**config.mk**
```make
export PLATFORM = ihp-sg13g2
export DESIGN_NAME = note_pattern_loader_flat
export DESIGN_NICKNAME = d
export VERILOG_FILES = /design/src/rtl/note_pkg.sv /design/src/rtl/note_pattern_loader_if.sv /design/src/rtl/note_word_assembler.sv /design/src/rtl/note_pattern_loader.sv /design/src/flat_wrapper.sv
export SDC_FILE = /design/constraint.sdc
export NUM_CORES = 1
export LEC_CHECK = 0
export ABC_AREA = 1
export BUFFER_PORTS_ARGS = -buffer_cell sg13g2_buf_2
export CAP_MARGIN = 25
export CORE_MARGIN = 18
export CORE_UTILIZATION = 30
export DETAILED_ROUTE_END_ITERATION = 7
export PLACE_DENSITY = 0.52
export SYNTH_ARGS = -nofsm -noshare
export SYNTH_HDL_FRONTEND = slang
export SYNTH_SLANG_ARGS = --single-unit
```
**constraint.sdc**
```tcl
create_clock -name i_clk -period 1.23 [get_ports i_clk]
set_clock_uncertainty 0.15 [all_clocks]
set_input_delay 0.123 -clock i_clk [delete_from_list [all_inputs] [get_ports i_clk]]
set_output_delay 0.123 -clock i_clk [all_outputs]
set_load 0.02 [all_outputs]
```
**src/rtl/note_pkg.sv**
```systemverilog
`default_nettype none
// ============================================================================
// Module      : note_pkg
// Description : Shared constants and types for the note pattern loader.
//               - NOTE_ADDR_W / NOTE_DATA_W / NOTE_DEPTH : default geometry
//               - NOTE_CHK_SEED : initial value of the frame checksum
//               - loader_state_e : loader FSM state encoding
//               Optional feature macro: NOTE_LOADER_CHECKSUM_EN (adds S_CHK).
// Revision    : 1.0  initial release
// ============================================================================
package note_pkg;

    localparam int NOTE_ADDR_W = 5;
    localparam int NOTE_DATA_W = 16;
    localparam int NOTE_DEPTH  = 32;

    // Checksum accumulator start value; the host folds the same seed into its
    // XOR so that an all-zero frame does not produce an all-zero check byte.
    localparam logic [7:0] NOTE_CHK_SEED = 8'h27;

    typedef enum logic [2:0] {
        S_ADDR = 3'd0,
        S_LEN  = 3'd1,
        S_HI   = 3'd2,
        S_LO   = 3'd3,
`ifdef NOTE_LOADER_CHECKSUM_EN
        S_CHK  = 3'd5,
`endif
        S_DONE = 3'd4
    } loader_state_e;

endpackage : note_pkg
`default_nettype wire

```
**src/rtl/note_pattern_loader_if.sv**
```systemverilog
`default_nettype none
// ============================================================================
// Module      : note_pattern_loader_if
// Description : Byte stream, RAM write port and sequencer update bundle of
//               the note pattern loader.
//               slave  : the loader (consumes bytes, drives RAM/sequencer)
//               master : the host side (drives bytes, observes the rest)
//               Signals: i_byte, i_byte_valid, o_byte_ready, o_wr_en,
//               o_wr_addr, o_wr_data, o_new_addr, o_new_pattern_len,
//               o_new_addr_valid, o_busy, o_err
// Revision    : 1.0  initial release
// ============================================================================
interface note_pattern_loader_if #(
    parameter int ADDR_W = note_pkg::NOTE_ADDR_W,
    parameter int DATA_W = note_pkg::NOTE_DATA_W
);
    logic [7:0]        i_byte;
    logic              i_byte_valid;
    logic              o_byte_ready;
    logic              o_wr_en;
    logic [ADDR_W-1:0] o_wr_addr;
    logic [DATA_W-1:0] o_wr_data;
    logic [ADDR_W-1:0] o_new_addr;
    logic [ADDR_W-1:0] o_new_pattern_len;
    logic              o_new_addr_valid;
    logic              o_busy;
    logic              o_err;

    modport slave (
        input  i_byte, i_byte_valid,
        output o_byte_ready, o_wr_en, o_wr_addr, o_wr_data,
               o_new_addr, o_new_pattern_len, o_new_addr_valid, o_busy, o_err
    );

    modport master (
        output i_byte, i_byte_valid,
        input  o_byte_ready, o_wr_en, o_wr_addr, o_wr_data,
               o_new_addr, o_new_pattern_len, o_new_addr_valid, o_busy, o_err
    );
endinterface : note_pattern_loader_if
`default_nettype wire

```
**src/rtl/note_word_assembler.sv**
```systemverilog
`default_nettype none
// ============================================================================
// Module      : note_word_assembler
// Description : Pairs HI/LO stream bytes into note words and numbers them.
//   i_clk, i_rst_n : clock, asynchronous active-low reset
//   i_byte         : current stream byte
//   i_clear        : restart word numbering (start of payload)
//   i_take_hi      : latch i_byte as the high half
//   i_take_lo      : complete a word with i_byte as the low half
//   o_word         : last completed word {HI,LO}
//   o_word_idx     : index of o_word within the frame
//   o_word_stb     : 1-cycle strobe, cycle after the LO byte
//   o_count        : words completed so far in this frame
// Revision    : 1.0  initial release
// ============================================================================
module note_word_assembler #(
    parameter int ADDR_W = 5,
    parameter int DATA_W = 16
) (
    input  logic              i_clk,
    input  logic              i_rst_n,
    input  logic [7:0]        i_byte,
    input  logic              i_clear,
    input  logic              i_take_hi,
    input  logic              i_take_lo,
    output logic [DATA_W-1:0] o_word,
    output logic [ADDR_W-1:0] o_word_idx,
    output logic              o_word_stb,
    output logic [ADDR_W-1:0] o_count
);
    logic [7:0]        hi_q, hi_d;
    logic [ADDR_W-1:0] count_q, count_d;
    logic [DATA_W-1:0] word_q, word_d;
    logic [ADDR_W-1:0] word_idx_q, word_idx_d;
    logic              word_stb_q, word_stb_d;

    always_comb begin
        hi_d       = hi_q;
        count_d    = count_q;
        word_d     = word_q;
        word_idx_d = word_idx_q;
        word_stb_d = 1'b0;
        if (i_clear) begin
            count_d = '0;
        end
        if (i_take_hi) begin
            hi_d = i_byte;
        end
        if (i_take_lo) begin
            word_d     = {hi_q, i_byte};
            word_idx_d = count_q;
            count_d    = count_q + 1'b1;
            word_stb_d = 1'b1;
        end
    end

    always_ff @(posedge i_clk or negedge i_rst_n) begin
        if (!i_rst_n) begin
            hi_q       <= '0;
            count_q    <= '0;
            word_q     <= '0;
            word_idx_q <= '0;
            word_stb_q <= 1'b0;
        end else begin
            hi_q       <= hi_d;
            count_q    <= count_d;
            word_q     <= word_d;
            word_idx_q <= word_idx_d;
            word_stb_q <= word_stb_d;
        end
    end

    assign o_word     = word_q;
    assign o_word_idx = word_idx_q;
    assign o_word_stb = word_stb_q;
    assign o_count    = count_q;

endmodule : note_word_assembler
`default_nettype wire

```
**src/rtl/note_pattern_loader.sv**
```systemverilog
`default_nettype none
// ============================================================================
// Module      : note_pattern_loader
// Description : Writer side of the note pattern RAM. Parses frames
//               ADDR, LEN, N x {HI,LO} [, CHK], writes the words into the RAM
//               and, for a good frame, hands addr/len to the sequencer.
//   i_clk   : clock
//   i_rst_n : asynchronous active-low reset
//   bus     : note_pattern_loader_if.slave (byte stream in, RAM write port,
//             sequencer update, busy/err status)
//   Optional macro NOTE_LOADER_CHECKSUM_EN: expect an XOR check byte after
//   the last word; a mismatch marks the frame bad.
// Revision    : 1.0  initial release
// ============================================================================
module note_pattern_loader
    import note_pkg::*;
#(
    parameter int ADDR_W = NOTE_ADDR_W,
    parameter int DATA_W = NOTE_DATA_W,
    parameter int DEPTH  = NOTE_DEPTH
) (
    input  logic                  i_clk,
    input  logic                  i_rst_n,
    note_pattern_loader_if.slave  bus
);
    localparam logic [ADDR_W:0] c_depth_lim = (ADDR_W+1)'(DEPTH);

    loader_state_e     state_q, state_d;
    logic [ADDR_W-1:0] base_q, base_d;
    logic [ADDR_W-1:0] len_q, len_d;
    logic              bad_q, bad_d;
    logic              err_q, err_d;
    logic              ready_q, ready_d;
    logic [ADDR_W-1:0] new_addr_q, new_addr_d;
    logic [ADDR_W-1:0] new_len_q, new_len_d;
    logic              new_valid_q, new_valid_d;
`ifdef NOTE_LOADER_CHECKSUM_EN
    logic [7:0]        chk_q, chk_d;
`endif

    logic              w_take;
    logic              w_clear;
    logic              w_take_hi;
    logic              w_take_lo;
    logic [DATA_W-1:0] w_word;
    logic [ADDR_W-1:0] w_word_idx;
    logic              w_word_stb;
    logic [ADDR_W-1:0] w_count;
    logic [ADDR_W-1:0] w_wr_addr;
    logic              w_oob;
    logic              w_drop;

    note_word_assembler #(
        .ADDR_W (ADDR_W),
        .DATA_W (DATA_W)
    ) u_asm (
        .i_clk      (i_clk),
        .i_rst_n    (i_rst_n),
        .i_byte     (bus.i_byte),
        .i_clear    (w_clear),
        .i_take_hi  (w_take_hi),
        .i_take_lo  (w_take_lo),
        .o_word     (w_word),
        .o_word_idx (w_word_idx),
        .o_word_stb (w_word_stb),
        .o_count    (w_count)
    );

    // Address wraps modulo 2**ADDR_W by width truncation.
    assign w_wr_addr = base_q + w_word_idx;
    assign w_oob     = ({1'b0, w_wr_addr} >= c_depth_lim);
    assign w_drop    = w_word_stb & w_oob;
    assign w_take    = bus.i_byte_valid & ready_q;

    always_comb begin
        state_d     = state_q;
        base_d      = base_q;
        len_d       = len_q;
        bad_d       = bad_q | w_drop;
        err_d       = 1'b0;
        new_addr_d  = new_addr_q;
        new_len_d   = new_len_q;
        new_valid_d = 1'b0;
        w_clear     = 1'b0;
        w_take_hi   = 1'b0;
        w_take_lo   = 1'b0;
`ifdef NOTE_LOADER_CHECKSUM_EN
        chk_d       = chk_q;
`endif
        case (state_q)
            S_ADDR: begin
                if (w_take) begin
                    base_d  = bus.i_byte[ADDR_W-1:0];
                    bad_d   = 1'b0;
`ifdef NOTE_LOADER_CHECKSUM_EN
                    chk_d   = NOTE_CHK_SEED ^ bus.i_byte;
`endif
                    state_d = S_LEN;
                end
            end
            S_LEN: begin
                if (w_take) begin
                    len_d   = bus.i_byte[ADDR_W-1:0];
                    w_clear = 1'b1;
`ifdef NOTE_LOADER_CHECKSUM_EN
                    chk_d   = chk_q ^ bus.i_byte;
`endif
                    if (bus.i_byte[ADDR_W-1:0] == '0) begin
                        err_d   = 1'b1;
                        state_d = S_ADDR;
                    end else begin
                        state_d = S_HI;
                    end
                end
            end
            S_HI: begin
                w_take_hi = w_take;
                if (w_take) begin
`ifdef NOTE_LOADER_CHECKSUM_EN
                    chk_d   = chk_q ^ bus.i_byte;
`endif
                    state_d = S_LO;
                end
            end
            S_LO: begin
                w_take_lo = w_take;
                if (w_take) begin
`ifdef NOTE_LOADER_CHECKSUM_EN
                    chk_d   = chk_q ^ bus.i_byte;
`endif
                    // w_count has not yet counted the word completing now.
                    if (w_count + 1'b1 == len_q) begin
`ifdef NOTE_LOADER_CHECKSUM_EN
                        state_d = S_CHK;
`else
                        state_d = S_DONE;
`endif
                    end else begin
                        state_d = S_HI;
                    end
                end
            end
`ifdef NOTE_LOADER_CHECKSUM_EN
            S_CHK: begin
                if (w_take) begin
                    if (bus.i_byte != chk_q) begin
                        bad_d = 1'b1;
                    end
                    state_d = S_DONE;
                end
            end
`endif
            S_DONE: begin
                // The last word's strobe can land in this very cycle, so its
                // drop status is folded in directly rather than via bad_q.
                if (bad_q | w_drop) begin
                    err_d = 1'b1;
                end else begin
                    new_valid_d = 1'b1;
                    new_addr_d  = base_q;
                    new_len_d   = len_q;
                end
                state_d = S_ADDR;
            end
            default: begin
                state_d = S_ADDR;
            end
        endcase
        ready_d = (state_d != S_DONE);
    end

    always_ff @(posedge i_clk or negedge i_rst_n) begin
        if (!i_rst_n) begin
            state_q     <= S_ADDR;
            base_q      <= '0;
            len_q       <= '0;
            bad_q       <= 1'b0;
            err_q       <= 1'b0;
            ready_q     <= 1'b0;
            new_addr_q  <= '0;
            new_len_q   <= '0;
            new_valid_q <= 1'b0;
`ifdef NOTE_LOADER_CHECKSUM_EN
            chk_q       <= '0;
`endif
        end else begin
            state_q     <= state_d;
            base_q      <= base_d;
            len_q       <= len_d;
            bad_q       <= bad_d;
            err_q       <= err_d;
            ready_q     <= ready_d;
            new_addr_q  <= new_addr_d;
            new_len_q   <= new_len_d;
            new_valid_q <= new_valid_d;
`ifdef NOTE_LOADER_CHECKSUM_EN
            chk_q       <= chk_d;
`endif
        end
    end

    assign bus.o_byte_ready      = ready_q;
    assign bus.o_wr_en           = w_word_stb & ~w_oob;
    assign bus.o_wr_addr         = w_wr_addr;
    assign bus.o_wr_data         = w_word;
    assign bus.o_new_addr        = new_addr_q;
    assign bus.o_new_pattern_len = new_len_q;
    assign bus.o_new_addr_valid  = new_valid_q;
    assign bus.o_busy            = (state_q != S_ADDR);
    assign bus.o_err             = err_q | w_drop;

endmodule : note_pattern_loader
`default_nettype wire
```
**src/flat_wrapper.sv**
```systemverilog
// flat-port wrapper written by rule: the top's interface ports become plain ports
module note_pattern_loader_flat import note_pkg::*;
#(
    parameter int ADDR_W = NOTE_ADDR_W,
    parameter int DATA_W = NOTE_DATA_W,
    parameter int DEPTH  = NOTE_DEPTH
)
  (i_clk, i_rst_n, bus_i_byte, bus_i_byte_valid, bus_o_byte_ready, bus_o_wr_en, bus_o_wr_addr, bus_o_wr_data, bus_o_new_addr, bus_o_new_pattern_len, bus_o_new_addr_valid, bus_o_busy, bus_o_err);
  note_pattern_loader_if #(.ADDR_W(ADDR_W), .DATA_W(DATA_W)) bus_i ();
  input  logic i_clk;
  input  logic i_rst_n;
  input wire logic [$bits(bus_i.i_byte)-1:0] bus_i_byte;
  input wire logic [$bits(bus_i.i_byte_valid)-1:0] bus_i_byte_valid;
  output wire logic [$bits(bus_i.o_byte_ready)-1:0] bus_o_byte_ready;
  output wire logic [$bits(bus_i.o_wr_en)-1:0] bus_o_wr_en;
  output wire logic [$bits(bus_i.o_wr_addr)-1:0] bus_o_wr_addr;
  output wire logic [$bits(bus_i.o_wr_data)-1:0] bus_o_wr_data;
  output wire logic [$bits(bus_i.o_new_addr)-1:0] bus_o_new_addr;
  output wire logic [$bits(bus_i.o_new_pattern_len)-1:0] bus_o_new_pattern_len;
  output wire logic [$bits(bus_i.o_new_addr_valid)-1:0] bus_o_new_addr_valid;
  output wire logic [$bits(bus_i.o_busy)-1:0] bus_o_busy;
  output wire logic [$bits(bus_i.o_err)-1:0] bus_o_err;
  assign bus_i.i_byte = bus_i_byte;
  assign bus_i.i_byte_valid = bus_i_byte_valid;
  assign bus_o_byte_ready = bus_i.o_byte_ready;
  assign bus_o_wr_en = bus_i.o_wr_en;
  assign bus_o_wr_addr = bus_i.o_wr_addr;
  assign bus_o_wr_data = bus_i.o_wr_data;
  assign bus_o_new_addr = bus_i.o_new_addr;
  assign bus_o_new_pattern_len = bus_i.o_new_pattern_len;
  assign bus_o_new_addr_valid = bus_i.o_new_addr_valid;
  assign bus_o_busy = bus_i.o_busy;
  assign bus_o_err = bus_i.o_err;
  note_pattern_loader #(.ADDR_W(ADDR_W), .DATA_W(DATA_W), .DEPTH(DEPTH)) u_core (.i_clk(i_clk), .i_rst_n(i_rst_n), .bus(bus_i));
endmodule
```
==> run metrics <==
status=finished, violations left; failing checks=fanout limit, setup timing; fin. max-slew vios=0; Post-Syn Instances=~260; max-fanout violation count=1; via count=between 1,500 and 2,000; RSZ-0062 raised after global routing=true; DR WL/cell=around 24 µm; first-pass GRT wire length=13.5 mm; RR Endpoint=u_core.state_q[1]; gr usage total=about 4.7%; r2r setup slk=~0.060 ns; clock sinks=61; Cell Count, Final, Fillers Out=368; Final setup viols=3; n_taps=0; Crit Path Category=reg2out; Crit Path Max Fanout=2; syn_area_per_cell=18.8 µm²; top cell type's share of synthesized area=61.5%; dominant synthesized flop cell=dfrbpq_1; CTS tree=built; total CTS buffers=17; crit path time final=~1.4 ns; First-pass DRT Iterations=4; Max-slew headroom=90.8%; Inserted Diodes=0; Worst-Margin Slew=around 0.23 ns; vias in the first global route=between 2,000 and 2,500; Fmax=roughly 0.73 GHz; htree depth=4; DRT iter0 DRCs=66; Reg clk slew, reported paths=0.03 ns; most common cell in the synthesized netlist=dfrbpq_1; Worst path slowest cell=dfrbpq_1; DRC=0; drt total wl=just under 9 mm; Seq cells post-synth=roughly 60; CP Capture Type=primary output; top post-synthesis cells by area=dfrbpq_1 (61%), nand2_1 (7.9%), o21ai_1 (5.2%), mux2_1 (3.4%), nor2_1 (2.8%); IO Count=between 40 and 50; Synth Cell Area=about 0.005 mm²; Final Hold Fails=0; vias per cell=5.30; CP peak stage delay=approximately 0.19 ns; Starting Density=between 30% and 40%; pre-CTS WS=approximately 0.021 ns; Max VDD drop=around 11 mV; Net Count, Synth=270; crit path setup slack, layout=-0.143 ns; worst r2r path cells=6; die height=163 µm; Synth area leader=dfrbpq_1; Site Rows=33; Most common cell on crit path=nand2_2; Placer Congestion=between 0.4 and 0.5; leakage power=around 640 nW; Commonest cells post-synth=dfrbpq_1 (61), nand2_1 (53), o21ai_1 (28); Nets=about 380; initial antenna violation count=0; Area Overhead vs Synth=26.7%; post-synthesis sequential area ratio=between 60% and 70%; HPWL Detailed=6.62 mm; CP arrival=approximately 1.1 ns; PD cells=~1300 mW/mm²; # fillers=1,006; largest net degree at the start of global routing=17; Netlist cell types=24; launch point of the worst path=u_core.base_q[0]; die width=approximately 160 µm; total congestion overflow=0; Die ar.=between 0.02 and 0.03 mm²; fin crit share=112%; min-delay worst type=reg2reg; root buf cell=buf_4; IO buf count=46; max-cap violations=0; RR Startpoint=u_core.bus.o_byte_ready; dpl cells=approximately 330; Clock Path Buffers=2; critical path, cell by cell=nand2_2 > o21ai_1 > nand2_1 > nand2_2 > nand2_2 > nand2_2 > xnor2_1 > buf_2; CP endpoint=bus_o_wr_addr[4]; WP data required=0.96 ns; fraction of layout cells with a size suffix above 1=29.9%; Ys Warns=1; Worst setup SP type=flip-flop; Core ar.=0.0158 mm²; Clock Latency Late Sink=approximately 0.33 ns; Routed Antenna Nets=0
## registers in the layout (all words and copies together) (netlist names)
signal                        cells
u_core.u_asm.o_word              16
u_core.u_asm.hi_q                 8
u_core.base_q                     5
u_core.bus.o_new_addr             5
u_core.bus.o_new_pattern_len      5
u_core.len_q                      5
u_core.u_asm.o_count              5
u_core.u_asm.o_word_idx           5
u_core.state_q                    3
u_core.bus.o_byte_ready           1
u_core.bus.o_new_addr_valid       1
u_core.err_q                      1
u_core.u_asm.o_word_stb           1
## metrics by stage
stage | power (mW) | TNS [ns] | utilization [%] | hold slack (ns) | instance area (µm²)
final | 7.89 | -0.254 | 38.9 | 0.143 | 6160
after global routing | 8.35 | -0.500 | 38.9 | 0.164 | 6160
after CTS | 7.89 | -0.769 | 38.4 | 0.0443 | 6060
after detailed placement | 6.22 | 0 | 34.2 | 0.130 | 5400
after global placement | 6.19 | 0 | 34.2 | 0.129 | 5400
after floorplan | 5.45 | 0 | - | 0.0700 | 4860
## cell type report
type                    instances  area (µm²)  share of cell area, %
repair buffers                 98        1010                   16.4
inverters                      28         176                   2.86
multi-input cells             161        1560                   25.3
clock inverters                 3        16.3                  0.265
clock buffers                  17         392                   6.37
flip-flops and latches         61        3000                   48.7
## logic make-up after synthesis
logic type / count (synthesis) / synth area share [%]
buffers and inverters: 37 / 6.79
AO/OA/AOI/OAI: 43 / 8.14
AND/OR/NAND/NOR: 93 / 15.0
multiplexers: 13 / 5.00
flip-flops: 61 / 61.5
XOR/XNOR: 12 / 3.58
## report_power, final
part | switching, mW | total, mW | internal [mW]
clock | 0.546 | 1.53 | 0.984
combinational | 1.21 | 2.28 | 1.06
sequential | 0.311 | 4.08 | 3.77
## cells in the final DEF (no fill, tap or decap)
cell type      netlist  layout
xor2_1               7       7
nor2_2               5       6
nor2_1              19      18
buf_8                3      19
nand2_2              4       8
dfrbpq_1            61      54
buf_1                3      23
a22oi_1              1       1
a21o_1               1       1
mux2_2               4       4
a21oi_1             13      13
inv_8                1       1
buf_4                0       7
mux2_1               9       9
nand3_1              8       8
nand2_1             53      49
inv_1               24      26
inv_4                1       1
o21ai_1             28      28
dlygate4sd3_1        0      12
buf_2                2      54
nor3_1               3       3
xnor2_1              5       5
nor2b_1              1       1
dfrbpq_2             0       7
inv_2                2       3
## worst min path at each step
stage / start / to / slack, ns / cells past startpoint
floorplan: i_rst_n / u_core.base_q[0] / 0.07 / 0
global placement: u_core.u_asm.hi_q[5] / u_core.u_asm.hi_q[5] / 0.13 / 2
detailed placement: u_core.bus.o_new_pattern_len[2] / u_core.bus.o_new_pattern_len[2] / 0.13 / 2
CTS: bus_i_byte_valid / u_core.u_asm.hi_q[2] / 0.04 / 6
global route: u_core.u_asm.hi_q[0] / u_core.u_asm.hi_q[0] / 0.16 / 2
finish: u_core.u_asm.hi_q[2] / u_core.u_asm.hi_q[2] / 0.14 / 2
## worst max-delay path, delay by kind of cell, from the launching register on
| family | cells | cell delay, ns |
|---|---|---|
| flip-flops | 1 | 0.19 |
| AND/OR/NAND/NOR | 5 | 0.28 |
| AO/OA/AOI/OAI | 1 | 0.12 |
| buffers and inverters | 1 | 0.11 |
| XOR/XNOR | 1 | 0.08 |
## what timing repair did
action	4_1_cts	5_1_grt
setup endpoints to repair	3	19
pin swaps	3	5
hold endpoints to repair	32	1
setup buffers	6	3
hold buffers	12	1
resized for setup	8	16
## layer usage
| metal | wire length (µm) | share of wire, % | GRT usage [%] |
|---|---|---|---|
| Metal5 | 0 | 0 | 0 |
| Metal2 | 4860 | 55 | 11.6 |
| Metal4 | 49 | 0.56 | 0 |
| Metal3 | 3860 | 44 | 7.64 |
(Power assumes the default switching activity.)
